**config.mk**
```make
export PLATFORM = asap7
export DESIGN_NAME = fifo_wr_arbiter
export DESIGN_NICKNAME = d
export VERILOG_FILES = /design/src/rtl/fifo_pkg.sv /design/src/rtl/rr_pick.sv /design/src/rtl/fifo_wr_arbiter.sv
export SDC_FILE = /design/constraint.sdc
export NUM_CORES = 1
export LEC_CHECK = 0
export ABC_AREA = 1
export BUFFER_PORTS_ARGS = -buffer_cell BUFx2_ASAP7_75t_R
export CAP_MARGIN = 0
export CORE_MARGIN = 1
export CORE_UTILIZATION = 50
export CORNER = BC
export DETAILED_ROUTE_END_ITERATION = 7
export PLACE_DENSITY_LB_ADDON = 0.15
export SKIP_LAST_GASP = 1
export SYNTH_ARGS = -nofsm -noshare
export SYNTH_HDL_FRONTEND = slang
export SYNTH_HIERARCHICAL = 1
export SYNTH_MINIMUM_KEEP_SIZE = 0
export SYNTH_SLANG_ARGS = --single-unit
```
**constraint.sdc**
```tcl
# times in ps, capacitances in fF
create_clock -name wr_clk -period 767 [get_ports wr_clk]
set_clock_uncertainty 5 [all_clocks]
set_input_delay 153.4 -clock wr_clk [delete_from_list [all_inputs] [get_ports wr_clk]]
set_output_delay 153.4 -clock wr_clk [all_outputs]
set_load 1 [all_outputs]
```
**src/rtl/fifo_pkg.sv**
```systemverilog
// Shared definitions for the asynchronous FIFO and its write-side arbiter.
package fifo_pkg;
  localparam int DEF_DATA_WIDTH = 8;
  localparam int DEF_ADDR_SIZE  = 4;

  typedef enum logic {
    IDLE  = 1'b0,
    GRANT = 1'b1
  } arb_state_e;
endpackage

```
**src/rtl/rr_pick.sv**
```systemverilog
// Combinational round-robin picker: first set bit of req searching upward
// from rr_ptr, wrapping modulo NUM_REQ.
module rr_pick #(
  parameter int NUM_REQ = 4,
  parameter int IDX_W   = $clog2(NUM_REQ)
) (
  input  logic [NUM_REQ-1:0] req,
  input  logic [IDX_W-1:0]   rr_ptr,
  output logic [IDX_W-1:0]   idx,
  output logic               found
);
  // Walk from the far end so the candidate closest to rr_ptr is assigned last.
  always_comb begin
    idx   = '0;
    found = 1'b0;
    for (int k = NUM_REQ - 1; k >= 0; k--) begin
      int c;
      c = int'(rr_ptr) + k;
      if (c >= NUM_REQ) c = c - NUM_REQ;
      if (req[c]) begin
        idx   = IDX_W'(c);
        found = 1'b1;
      end
    end
  end
endmodule

```
**src/rtl/fifo_wr_arbiter.sv**
```systemverilog
// Round-robin owner of the async FIFO write port; a grant is held until the
// owner's last word or MAX_BURST words so packets stay contiguous.
module fifo_wr_arbiter
  import fifo_pkg::*;
#(
  parameter int NUM_REQ    = 4,
  parameter int DATA_WIDTH = DEF_DATA_WIDTH,
  parameter int MAX_BURST  = 8
) (
  input  logic                          wr_clk,
  input  logic                          wr_rst_n,
  input  logic [NUM_REQ-1:0]            req_valid,
  input  logic [NUM_REQ-1:0]            req_last,
  input  logic [NUM_REQ*DATA_WIDTH-1:0] req_data,
  output logic [NUM_REQ-1:0]            req_ready,
  input  logic                          full,
  output logic                          wr_en,
  output logic [DATA_WIDTH-1:0]         wr_data,
  output logic [NUM_REQ-1:0]            grant,
  output logic                          busy
);
  localparam int CNT_W = $clog2(MAX_BURST + 1);
  localparam int IDX_W = $clog2(NUM_REQ);

  arb_state_e         state_q, state_d;
  logic [IDX_W-1:0]   owner_q, owner_d;
  logic [IDX_W-1:0]   rr_ptr_q, rr_ptr_d;
  logic [CNT_W-1:0]   burst_cnt_q, burst_cnt_d;
  logic [NUM_REQ-1:0] grant_q, grant_d;

  logic [IDX_W-1:0]   pick_idx;
  logic               pick_found;
  logic               xfer, rel;
  logic [IDX_W-1:0]   ptr_after;

  rr_pick #(.NUM_REQ(NUM_REQ), .IDX_W(IDX_W)) u_pick (
    .req    (req_valid),
    .rr_ptr (rr_ptr_q),
    .idx    (pick_idx),
    .found  (pick_found)
  );

  assign busy      = (state_q == GRANT);
  assign grant     = grant_q;
  assign xfer      = busy & req_valid[owner_q] & ~full;
  assign rel       = xfer & (req_last[owner_q] | (burst_cnt_q == CNT_W'(MAX_BURST - 1)));
  assign ptr_after = (owner_q == IDX_W'(NUM_REQ - 1)) ? '0 : owner_q + 1'b1;

  // full gates ready as well as wr_en so a requester never sees a lost accept.
  assign req_ready = (busy & ~full) ? grant_q : '0;
  assign wr_en     = xfer;
  assign wr_data   = busy ? req_data[int'(owner_q)*DATA_WIDTH +: DATA_WIDTH] : '0;

  always_comb begin
    state_d     = state_q;
    owner_d     = owner_q;
    rr_ptr_d    = rr_ptr_q;
    burst_cnt_d = burst_cnt_q;
    grant_d     = grant_q;
    case (state_q)
      IDLE: begin
        if (pick_found) begin
          state_d     = GRANT;
          owner_d     = pick_idx;
          burst_cnt_d = '0;
          grant_d     = NUM_REQ'(1) << pick_idx;
        end
      end
      GRANT: begin
        if (xfer) begin
          burst_cnt_d = burst_cnt_q + 1'b1;
          if (rel) begin
            state_d  = IDLE;
            rr_ptr_d = ptr_after;
            grant_d  = '0;
          end
        end
      end
      default: state_d = IDLE;
    endcase
  end

  always_ff @(posedge wr_clk or negedge wr_rst_n) begin
    if (!wr_rst_n) begin
      state_q     <= IDLE;
      owner_q     <= '0;
      rr_ptr_q    <= '0;
      burst_cnt_q <= '0;
      grant_q     <= '0;
    end else begin
      state_q     <= state_d;
      owner_q     <= owner_d;
      rr_ptr_q    <= rr_ptr_d;
      burst_cnt_q <= burst_cnt_d;
      grant_q     <= grant_d;
    end
  end
endmodule

```
**After elaboration in Yosys (flattened, before gate mapping)**

Cells that the tools add are included.

- Logic and storage cells: 83
- Register bits after elaboration: 13
- Input port bits: 43
- Output and inout port bits: 18

- $add $sub $neg: 9
- Reduce and logical (&&, ||, !) cells: 4
- Eq/ne operators: 5
- Magnitude comparators: 9
- Muxes and demuxes: 42
- Bitwise operators: 7
- Shift operators: 2

Operator list:

| operator | count |
|---|---|
| $lt 32x4->1 const B | 4 |
| $mux 32 | 4 |
| $ge 32x4->1 const B | 3 |
| $sub 32x4->32 const B | 3 |
| $shiftx 32x6->8 | 1 |
| $mux 4 | 6 |
| $mux 1 | 17 |
| $pmux 4 s2 | 2 |
| $bmux 1 s2 | 6 |
| $mux 2 | 5 |
| $mux 8 | 1 |
| $add 2x2->3 const B | 2 |
| $reduce_and 3->1 | 2 |
| $add 4x1->4 const B | 1 |
| $and 1x1->1 | 4 |
| $eq 4x3->1 const B | 1 |
| $ne 2x1->1 const B | 2 |
| $reduce_and 2->1 | 2 |
| $shl 1x2->4 const A | 1 |
| $sub 2x3->4 const B | 1 |
| $add 2x1->3 const B | 1 |
| $ge 2x3->1 const B | 1 |
| $lt 2x3->1 const B | 1 |
| $add 2x1->2 const B | 1 |
| other kinds (5) | 6 |

**Depth between registers and ports, before layout**

Gate-level depths: netlist (run 1).

- Depth after elaboration: 13
- Mapped depth: 13

**Cells and area by module**

Netlist (run 1), hierarchy kept.

Modules (own cells, without submodules):

| module | area an instance (µm²) | instances | seq. area each (µm²) | cells an instance |
|---|---|---|---|---|
| fifo_wr_arbiter | 18.808 | 1 | 4.928 | 159 |
| rr_pick | 5.103 | 1 | 0.000 | 53 |

**Worst setup path after synthesis (run 1)**

Ideal clock, no wire load.

- Path type: input -> output
- Start point: input port full
- End point: output port wr_en
- Path buffers: 0
- Arrival time: 198.0 ps
- Path slack: 410.6 ps
- Data required time: 608.6 ps
- Cell stages on the path: 3
- Cells stage by stage: NOR2x1 > INVx1 > AOI21x1

- Longest elaborated chain between the ends: 2

RTL lines:

| what | line | text |
|---|---|---|
| start: declaration | fifo_wr_arbiter.sv:16 | `input logic full,` |
| $not 1->1 | fifo_wr_arbiter.sv:45 | `assign xfer = busy & req_valid[owner_q] & ~full;` |
| $and 1x1->1 | fifo_wr_arbiter.sv:45 |  |
| end: declaration | fifo_wr_arbiter.sv:17 | `output logic wr_en,` |

Every way passes these cells.

**Worst setup path after layout (run 1)**

- Start point: register owner_q[0]
- End point: output port wr_en

- Longest elaborated chain between the ends: 4

RTL lines:

| what | line | text |
|---|---|---|
| start: declaration | fifo_wr_arbiter.sv:26 | `logic [IDX_W-1:0] owner_q, owner_d;` |
| start signal: assignment | fifo_wr_arbiter.sv:92 | `owner_q <= owner_d;` |
| $bmux 1 s2 | fifo_wr_arbiter.sv:45 |  |
| $mux 1 (implied by the code) | fifo_wr_arbiter.sv:45 |  |
| $and 1x1->1 (2 in a row) | fifo_wr_arbiter.sv:45 |  |

Every way passes these cells. The select of a mux whose other input is x is not followed.

==> flow_summary.toml, run 1 <==
[floorplan]
initial_core_util = 0.517
die-width_microns = 8.92
die_y_microns = 8.92
io_pins = 61
fp.dieArea_sq_um = 79.5
rows = 25
fp.coreArea_sq_um = 46.3

[worst_setup_path]
cp-start-kind = "register"
cp.arrival_ps = 250
critPathKind = "register to output port"
r2r_slack_ps = 453
critical_path_required_ps = 609
timing.rr.end = "burst_cnt_q[0]"
cp-end-kind = "output port"
cp.depth = 6
slowest_delay_ps = 101
cp_max_fo = 24
critPathTopFamily = "flip-flops"
cp.buffers_inverters = 3
slowest_stage = "DFFASRHQNx1"
path_cells = "INVx5 -> NOR2x2 -> INVx2 -> NAND2x1 -> AOI21x1 -> BUFx2"
reg2reg_depth = 11
crit_start = "owner_q[0]"
timing.rr.start = "rr_ptr_q[0]"

[logic_synthesis]
synth_area_sq_um = 23.9
ys_types = 27
synth_comb_area_leader = "compound AO/OA/AOI/OAI gates"
synth_simple_gate_area_frac = 0.300
yosys_register_bits = 13
yosys_warnings = 33
synth_compound_area_frac = 0.339
synth_cells = 212
synthAdderAreaFrac = 0
avgSynthCellArea_sq_um = 0.113
synth_xor_area_frac = 0.0274
seq_area_frac_synth = 0.206

[grt]
grt_pass1_vias = 1771
globalRouteTotalUtil = 0.0729
grt_max_degree = 25
globalRouteOverflowTotal = 0
grt_pass1_wl_microns = 766

[route]
routed_wl_microns = 470
viasPerCell = 5.81
ant_nets = 0
drtPass1Iterations = 2
wl_per_cell_microns = 1.43
drt_first_iter_violations = 22
vias = 1907
drc_errors = 0

[placement]
gp_routability_congestion = 0.510
io_buffers = 60
place_hpwl_microns = 383

[sta]
fin_setup_tns_ps = 0
min_period_ps = 409
fin_crit_sh = 0.533
setup_violations = 0
fmax_ghz = 2.45
drv_slew = 0
tightest_slew_ps = 156
hold_viol = 0
rsz0062_at_grt = "no"
slew_headroom = 0.512

[cts]
clock-sinks = 13
clk_pin_slew_ps = 17
ctsHoldBuffers = 0
htreeDepth = 1
tritoncts = "built"
postCtsSetupBuffers = 0
ctsResizeCount = 0
numCtsBuffers = 3
insertion_delay_ps = 30
clock_path_buffers = 2
cts-root-buf = "BUFx2"

[worst_hold_path]
hold_depth = 1
min_from = "burst_cnt_q[1]"
min_to = "burst_cnt_q[1]"
hp-class = "register to register"

[power]
cellLeakagePower_nw = 16.1
fin_total_pwr_uw = 319
clkPwrFrac = 0.047
p_switching_uw = 158
ir_drop_v = 0.00181
seqPwrFrac = 0.180
swShare = 0.494
p_comb_frac = 0.773
power-per-cell-area_nw_per_um2 = 11000
p_int_uw = 162

[cells_and_area]
fillers = 299
drive_gt1_frac = 0.468
area_growth_pct = 21.4
mostFrequentLayoutCells = "BUFx2, OA21x2, NAND2x1, INVx1, NOR2x1"
final_nets = 322
final_common_cell = "BUFx2"
antennaDiodeCount = 0

[status]
status = "finished clean"

[run]
drv_cap = 0
==> worst max-delay path by stage <==
stage          endpoint  slack, ps
5_1_grt           wr_en        348
4_1_cts           wr_en        361
6_report          wr_en        358
2_1_floorplan     wr_en        411
3_5_place_dp      wr_en        370
3_3_place_gp      wr_en        371
==> worst register-to-register path: cells and delay by family (launching register included) <==
family | cells | stage delay, ps
DFF | 1 | 40
buffers and inverters | 4 | 115
AOI/OAI and AO/OA | 2 | 38
and+or+nand+nor | 5 | 104
==> cell type report <==
class                      instances  area [sq um]  area share
sequential                        13          4.93       0.170
tap                               50          1.46      0.0502
tie                               13         0.569      0.0196
clock buffer                       4         0.292      0.0100
timing repair buffer              60          4.37       0.151
inverter                          31          1.47      0.0507
multi-input combinational        157          15.9       0.549
==> registers in the layout, summed over array words and instances, names as in the netlist <==
signal	flops
owner_q	2
busy	1
burst_cnt_q	4
grant	4
rr_ptr_q	2
==> power groups by stage <==
stage / combinational (mW) / sequential [mW] / clock (mW)
after CTS: 0.249 / 0.0575 / 0.0153
after global routing: 0.258 / 0.0586 / 0.0162
final: 0.247 / 0.0575 / 0.0151
after global placement: 0.247 / 0.0581 / 0
after detailed placement: 0.248 / 0.0583 / 0
after floorplan: 0.240 / 0.0463 / 0
==> Yosys cell counts, drive strengths merged <==
| cell type | number | area, sq um |
|---|---|---|
| TIEHI | 1 | 0.0437 |
| OR2 | 1 | 0.0875 |
| DFFASRHQN | 13 | 4.93 |
| AND2 | 7 | 0.612 |
| AND3 | 6 | 0.525 |
| NOR3 | 1 | 0.160 |
| BUF | 10 | 1.53 |
| OAI21 | 17 | 1.98 |
| OA21 | 44 | 4.49 |
| AO21 | 6 | 0.525 |
| AOI22 | 1 | 0.146 |
| NOR2 | 21 | 2.01 |
| NAND2 | 40 | 3.67 |
| OAI22 | 1 | 0.146 |
| XNOR2 | 2 | 0.321 |
| OR4 | 1 | 0.102 |
| INV | 31 | 1.47 |
| AOI21 | 7 | 0.816 |
| XOR2 | 2 | 0.335 |
==> per-layer routing <==
metal | global-route usage | vias to the layer above | routed length [microns]
M7 | 0 | - | 0
M6 | 0 | 0 | 0
M5 | 0.0154 | 0 | 15
M4 | 0.0220 | 22 | 69
M3 | 0.139 | 114 | 207
M2 | 0.177 | 974 | 177
M1 | - | 797 | -
==> kinds of logic after synthesis <==
logic type,Yosys count
buf+inv,41
xor+xnor,4
other cells,1
flops,13
simple gates,77
compound gates,76
==> metrics by stage <==
step / std cells / hold slack [ps] / setup WS, ps / util / cell area [sq um]
CTS: 328 / 38.2 / 361 / 0.627 / 29.0
finish: 328 / 38.2 / 358 / 0.627 / 29.0
floorplan: 224 / 35.4 / 411 / - / 24.4
detailed placement: 324 / 38.1 / 370 / 0.621 / 28.7
global route: 328 / 40.1 / 348 / 0.627 / 29.0
global placement: 324 / 37.6 / 371 / 0.621 / 28.7
No activity file was read; power rests on OpenSTA's default activity.
==> run 2: changes to the inputs <==
--- a/config.mk
+++ b/config.mk
@@ -5,11 +5,11 @@
 export SDC_FILE = /design/constraint.sdc
 export NUM_CORES = 1
 export LEC_CHECK = 0
-export ABC_AREA = 1
+export ABC_AREA = 0
 export BUFFER_PORTS_ARGS = -buffer_cell BUFx2_ASAP7_75t_R
 export CAP_MARGIN = 0
 export CORE_MARGIN = 1
-export CORE_UTILIZATION = 50
+export CORE_UTILIZATION = 49
 export CORNER = BC
 export DETAILED_ROUTE_END_ITERATION = 7
 export PLACE_DENSITY_LB_ADDON = 0.15
==> constraint.sdc (replaced) <==
# times in ps, capacitances in fF
create_clock -name wr_clk -period 378 [get_ports wr_clk]
set_clock_uncertainty 5 [all_clocks]
set_input_delay 75.6 -clock wr_clk [delete_from_list [all_inputs] [get_ports wr_clk]]
set_output_delay 75.6 -clock wr_clk [all_outputs]
set_load 1 [all_outputs]
==> flow_summary.toml, run 2 <==
[floorplan]
fp.dieArea_sq_um = 66.5
die_y_microns = 8.15
io_pins = 61
rows = 22
die-width_microns = 8.15
initial_core_util = 0.512
fp.coreArea_sq_um = 36.2

[worst_setup_path]
cp-start-kind = "register"
critical_path_required_ps = 297
r2r_slack_ps = 122
crit_path_end = "wr_en"
cp-end-kind = "output port"
reg2reg_depth = 5
cp_max_fo = 13
critPathKind = "register to output port"
crit_start = "owner_q[0]"
timing.rr.start = "owner_q[0]"
cp.arrival_ps = 240
timing.rr.end = "rr_ptr_q[0]"

[route]
drt_first_iter_violations = 26
drtPass1Iterations = 2
routed_wl_microns = 423
viasPerCell = 6.14
m3_length_microns = 196
wl_per_cell_microns = 1.57
vias = 1659
wl_m2_microns = 142
ant_nets = 0
drc_errors = 0
routed-wl-m4_microns = 44

[cts]
ctsResizeCount = 0
htreeDepth = 1
insertion_delay_ps = 30
numCtsBuffers = 3
postCtsSetupBuffers = 0
tritoncts = "built"
cts-root-buf = "BUFx2"
clock-sinks = 13
clk_pin_slew_ps = 17
clock_path_buffers = 2
ctsHoldBuffers = 0

[sta]
whs_ps = 35.6
final.setup.worst_slack_ps = 57.6
min_period_ps = 320
tightest_slew_ps = 75.0
setup_violations = 0
fmax_ghz = 3.12
rsz0062_at_grt = "no"
fin_setup_tns_ps = 0
fin_crit_sh = 0.848
slew_headroom = 0.766
drv_slew = 0
hold_viol = 0

[cells_and_area]
mostFrequentLayoutCells = "BUFx2, AO21x1, AND2x2, INVx1, OA211x2"
fillers = 207
final_common_cell = "BUFx2"
drive_gt1_frac = 0.531
antennaDiodeCount = 0
area_growth_pct = 29.0
final_nets = 270
final_util = 0.660

[logic_synthesis]
synthTopCellsByCount = "AO21x1, AND2x2, INVx1"
yosysTopAreaCellShare = 0.266
synth_area_sq_um = 18.5
synthTopCellsByArea = "DFFASRHQNx1, AO21x1, AND2x2"
ys_types = 28
synth_cells = 161
yosys_register_bits = 13
seq_area_frac_synth = 0.266
ys.flop_type = "DFFASRHQNx1"
yosys_warnings = 33
synthArstFlopShare = 1.00
yosys.cell_count.top_type = "AO21x1"
avgSynthCellArea_sq_um = 0.115
netlist.top_cell.by_area = "DFFASRHQNx1"

[grt]
globalRouteTotalUtil = 0.0824
grt_max_degree = 20
globalRouteOverflowTotal = 0
grt_pass1_vias = 1688
grt_pass1_wl_microns = 710

[placement]
place_hpwl_microns = 360
io_buffers = 60
post-place-ws_ps = 93.6
gp_routability_congestion = 0.516

[power]
cellLeakagePower_nw = 13.4
ir_drop_v = 0.00438
power-per-cell-area_nw_per_um2 = 18000

[run]
drv_cap = 0

[worst_hold_path]
hp-class = "register to register"

[status]
status = "finished clean"
==> run 2: cell types whose count changed in the layout (fill, tap and decap cells not counted), moves of 10 or more <==
cell     before  now
NAND2x1      37    0
AO21x1        6   26
OA211x2       0   15
AND2x2        7   20
OA21x2       44    1
OAI21x1      17    7
==> run 2: cell type report <==
cell class,count,area [sq um],share of cell area
multi-input combinational,116,11.5,0.482
inverter,19,0.860,0.0360
timing repair buffer,61,4.46,0.186
tap,44,1.28,0.0536
sequential,13,4.93,0.206
clock buffer,4,0.292,0.0122
tie,13,0.569,0.0238
==> run 2: through the flow <==
stage | power (mW) | std cells | area (sq um)
4_1_cts | 0.433 | 270 | 23.9
3_3_place_gp | 0.398 | 266 | 23.6
5_1_grt | 0.450 | 270 | 23.9
6_report | 0.432 | 270 | 23.9
3_5_place_dp | 0.403 | 266 | 23.6
2_1_floorplan | 0.361 | 173 | 19.1
==> run 2: critical path, stage by stage (launching register included) <==
cell	delay (ps)
DFFASRHQNx1	73
INVx1	50
NOR2x1	20
AO22x1	40
BUFx2	23
==> run 2: how the worst min path moves through the flow <==
stage	from	end	slack (ps)	cells after the start
floorplan	rr_ptr_q[0]	rr_ptr_q[0]	33	1
global placement	rr_ptr_q[0]	rr_ptr_q[0]	35	1
detailed placement	rr_ptr_q[0]	rr_ptr_q[0]	35	1
CTS	rr_ptr_q[0]	rr_ptr_q[0]	35	1
global route	rr_ptr_q[1]	rr_ptr_q[1]	37	1
finish	rr_ptr_q[0]	rr_ptr_q[0]	36	1
==> run 2: report_power, final <==
part | total, mW | switching (mW) | internal, mW
logic | 0.295 | 0.135 | 0.159
registers | 0.106 | 0.0325 | 0.0737
clock network | 0.0308 | 0.0167 | 0.0141
total | 0.432 | 0.185 | 0.247
==> run 2: logic make-up after synthesis <==
group                     Yosys count  synth area share
xor gates and xnor gates            2            0.0173
buffers and inverters              31             0.110
and+or+nand+nor                    52             0.257
other                               1           0.00236
AOI/OAI and AO/OA                  62             0.347
DFF                                13             0.266
==> run 2: metal layers <==
| layer | up-vias | share of wire | global-route usage |
|---|---|---|---|
| M3 | 109 | 0.46 | 0.155 |
| M1 | 665 | - | - |
| M6 | 0 | 0 | 0 |
| M5 | 0 | 0.095 | 0.0533 |
| M7 | - | 0 | 0 |
| M4 | 34 | 0.10 | 0.0316 |
| M2 | 851 | 0.34 | 0.168 |
==> run 3: changes to the inputs <==
--- a/config.mk
+++ b/config.mk
@@ -5,11 +5,11 @@
 export SDC_FILE = /design/constraint.sdc
 export NUM_CORES = 1
 export LEC_CHECK = 0
-export ABC_AREA = 0
+export ABC_AREA = 1
 export BUFFER_PORTS_ARGS = -buffer_cell BUFx2_ASAP7_75t_R
 export CAP_MARGIN = 0
 export CORE_MARGIN = 1
-export CORE_UTILIZATION = 49
+export CORE_UTILIZATION = 47
 export CORNER = BC
 export DETAILED_ROUTE_END_ITERATION = 7
 export PLACE_DENSITY_LB_ADDON = 0.15
==> constraint.sdc (replaced) <==
# times in ps, capacitances in fF
create_clock -name wr_clk -period 280 [get_ports wr_clk]
set_clock_uncertainty 5 [all_clocks]
set_input_delay 56 -clock wr_clk [delete_from_list [all_inputs] [get_ports wr_clk]]
set_output_delay 56 -clock wr_clk [all_outputs]
set_load 1 [all_outputs]
==> flow_summary.toml, run 3 (same netlist as run 1, synthesis figures left out) <==
[worst_setup_path]
cp-start-kind = "register"
path_cells = "BUFx3 -> OAI21x1 -> INVx1 -> NAND2x1 -> AOI21x1 -> BUFx2"
cp.arrival_ps = 198
slowest_stage = "DFFASRHQNx1"
slowest_delay_ps = 54
critPathKind = "register to output port"
cp-end-kind = "output port"
cp.buffers_inverters = 3
cp_max_fo = 23
critPathTopFamily = "buffers and inverters"
critical_path_required_ps = 219

[power]
clkPwrFrac = 0.069
power-per-cell-area_nw_per_um2 = 30600
p_switching_uw = 439
seqPwrFrac = 0.145
ir_drop_v = 0.00541
p_comb_frac = 0.785
swShare = 0.484
cellLeakagePower_nw = 16.6
p_int_uw = 467

[cells_and_area]
final_nets = 326
area_growth_pct = 23.8
antennaDiodeCount = 0
mostFrequentLayoutCells = "BUFx2, OA21x2, NAND2x1, INVx1, NOR2x1"
stdcell_area_sq_um = 29.6
final_common_cell = "BUFx2"
drive_gt1_frac = 0.475

[grt]
grt_pass1_vias = 1897
grt_max_degree = 24
grt_pass1_wl_microns = 826
globalRouteOverflowTotal = 0
globalRouteTotalUtil = 0.0737

[cts]
clock-sinks = 13
clk_pin_slew_ps = 20
ctsHoldBuffers = 0
insertion_delay_ps = 31
clock_path_buffers = 2
cts-root-buf = "BUFx2"
numCtsBuffers = 3
ctsResizeCount = 0
htreeDepth = 1
postCtsSetupBuffers = 0
tritoncts = "built"

[route]
wl_per_cell_microns = 1.47
drt_first_iter_violations = 28
drc_errors = 0
vias = 1972
routed_wl_microns = 491
ant_nets = 0
viasPerCell = 5.90
drtPass1Iterations = 2

[floorplan]
fp.dieArea_sq_um = 83.4
fp.coreArea_sq_um = 49.7
die_y_microns = 9.13
initial_core_util = 0.482
rows = 26
die-width_microns = 9.13
io_pins = 61

[placement]
io_buffers = 60
gp_routability_congestion = 0.510
post-place-ws_ps = 19.8
place_hpwl_microns = 408
place_area_sq_um = 29.1

[sta]
final.setup.worst_slack_ps = 20.7
tightest_slew_ps = 70.1
rsz0062_at_grt = "no"
min_period_ps = 259
drv_slew = 0
fmax_ghz = 3.86
fin_crit_sh = 0.926
fin_setup_tns_ps = 0
hold_viol = 0
setup_violations = 0
slew_headroom = 0.781

[worst_hold_path]
hp-class = "input port to async pin"

[run]
drv_cap = 0

[status]
status = "finished clean"
run 3: cell types whose count changed in the layout (fill, tap and decap cells not counted), moves of 8 or more:
| cell | before | now |
|---|---|---|
| INVx1 | 17 | 26 |
| NOR2x1 | 9 | 18 |
| AO21x1 | 26 | 6 |
| OAI21x1 | 7 | 17 |
| OR2x2 | 9 | 1 |
| NAND2x1 | 0 | 37 |
| OA21x2 | 1 | 44 |
| AND2x2 | 20 | 7 |
| OA211x2 | 15 | 0 |
run 3: power by group through the flow:
stage	clock network [mW]	registers (mW)	logic, mW
CTS	0.0628	0.132	0.717
global route	0.0654	0.134	0.748
detailed placement	0	0.134	0.715
global placement	0	0.134	0.713
finish	0.0629	0.132	0.712
floorplan	0	0.127	0.657
run 3: worst reg2reg max path, stage by stage, from the launching register on:
cell	delay, ps
DFFASRHQNx1	40
INVx1	11
BUFx3	23
NAND2x2	13
INVx1	11
NOR2x1	12
INVx1	11
OR4x1	34
AND2x2	21
INVx1	18
NAND2x1	17
INVx2	13
OA21x2	18
run 3: final cells by class:
type                       instances  area (sq um)
clock buffer                       4         0.452
inverter                          31          1.47
fill                             305          20.1
timing repair buffer              64          4.72
tie                               13         0.569
sequential                        13          4.93
multi-input combinational        157          15.9
tap                               52          1.52
run 3: final timing paths:
kind                            depth (start not counted)            from  slack [ps]              to
worst max-delay path                                    6      owner_q[0]          21           wr_en
worst min-delay path                                    1        wr_rst_n          19        grant[1]
worst max register to register                         12     rr_ptr_q[0]          21  burst_cnt_q[0]
worst min register to register                          1  burst_cnt_q[1]          38  burst_cnt_q[1]
max in group asynchronous                               1        wr_rst_n         238      owner_q[0]
min in group wr_clk                                     1  burst_cnt_q[1]          38  burst_cnt_q[1]
run 3: through the flow:
| step | hold WS, ps | power [mW] | util | instances |
|---|---|---|---|---|
| after floorplan | 34.1 | 0.784 | - | 224 |
| after global placement | 37.8 | 0.847 | 0.587 | 330 |
| after detailed placement | 38.1 | 0.849 | 0.587 | 330 |
| after CTS | 20.6 | 0.912 | 0.596 | 334 |
| after global routing | 18.6 | 0.947 | 0.596 | 334 |
| final | 19.3 | 0.906 | 0.596 | 334 |
run 3: layer usage:
metal  up-vias  wire (microns)  track usage
M7           -               0            0
M6           0               0            0
M5           0              21       0.0265
M4          24              44       0.0187
M3         113             214        0.135
M2        1029             210        0.179
M1         806               -            -
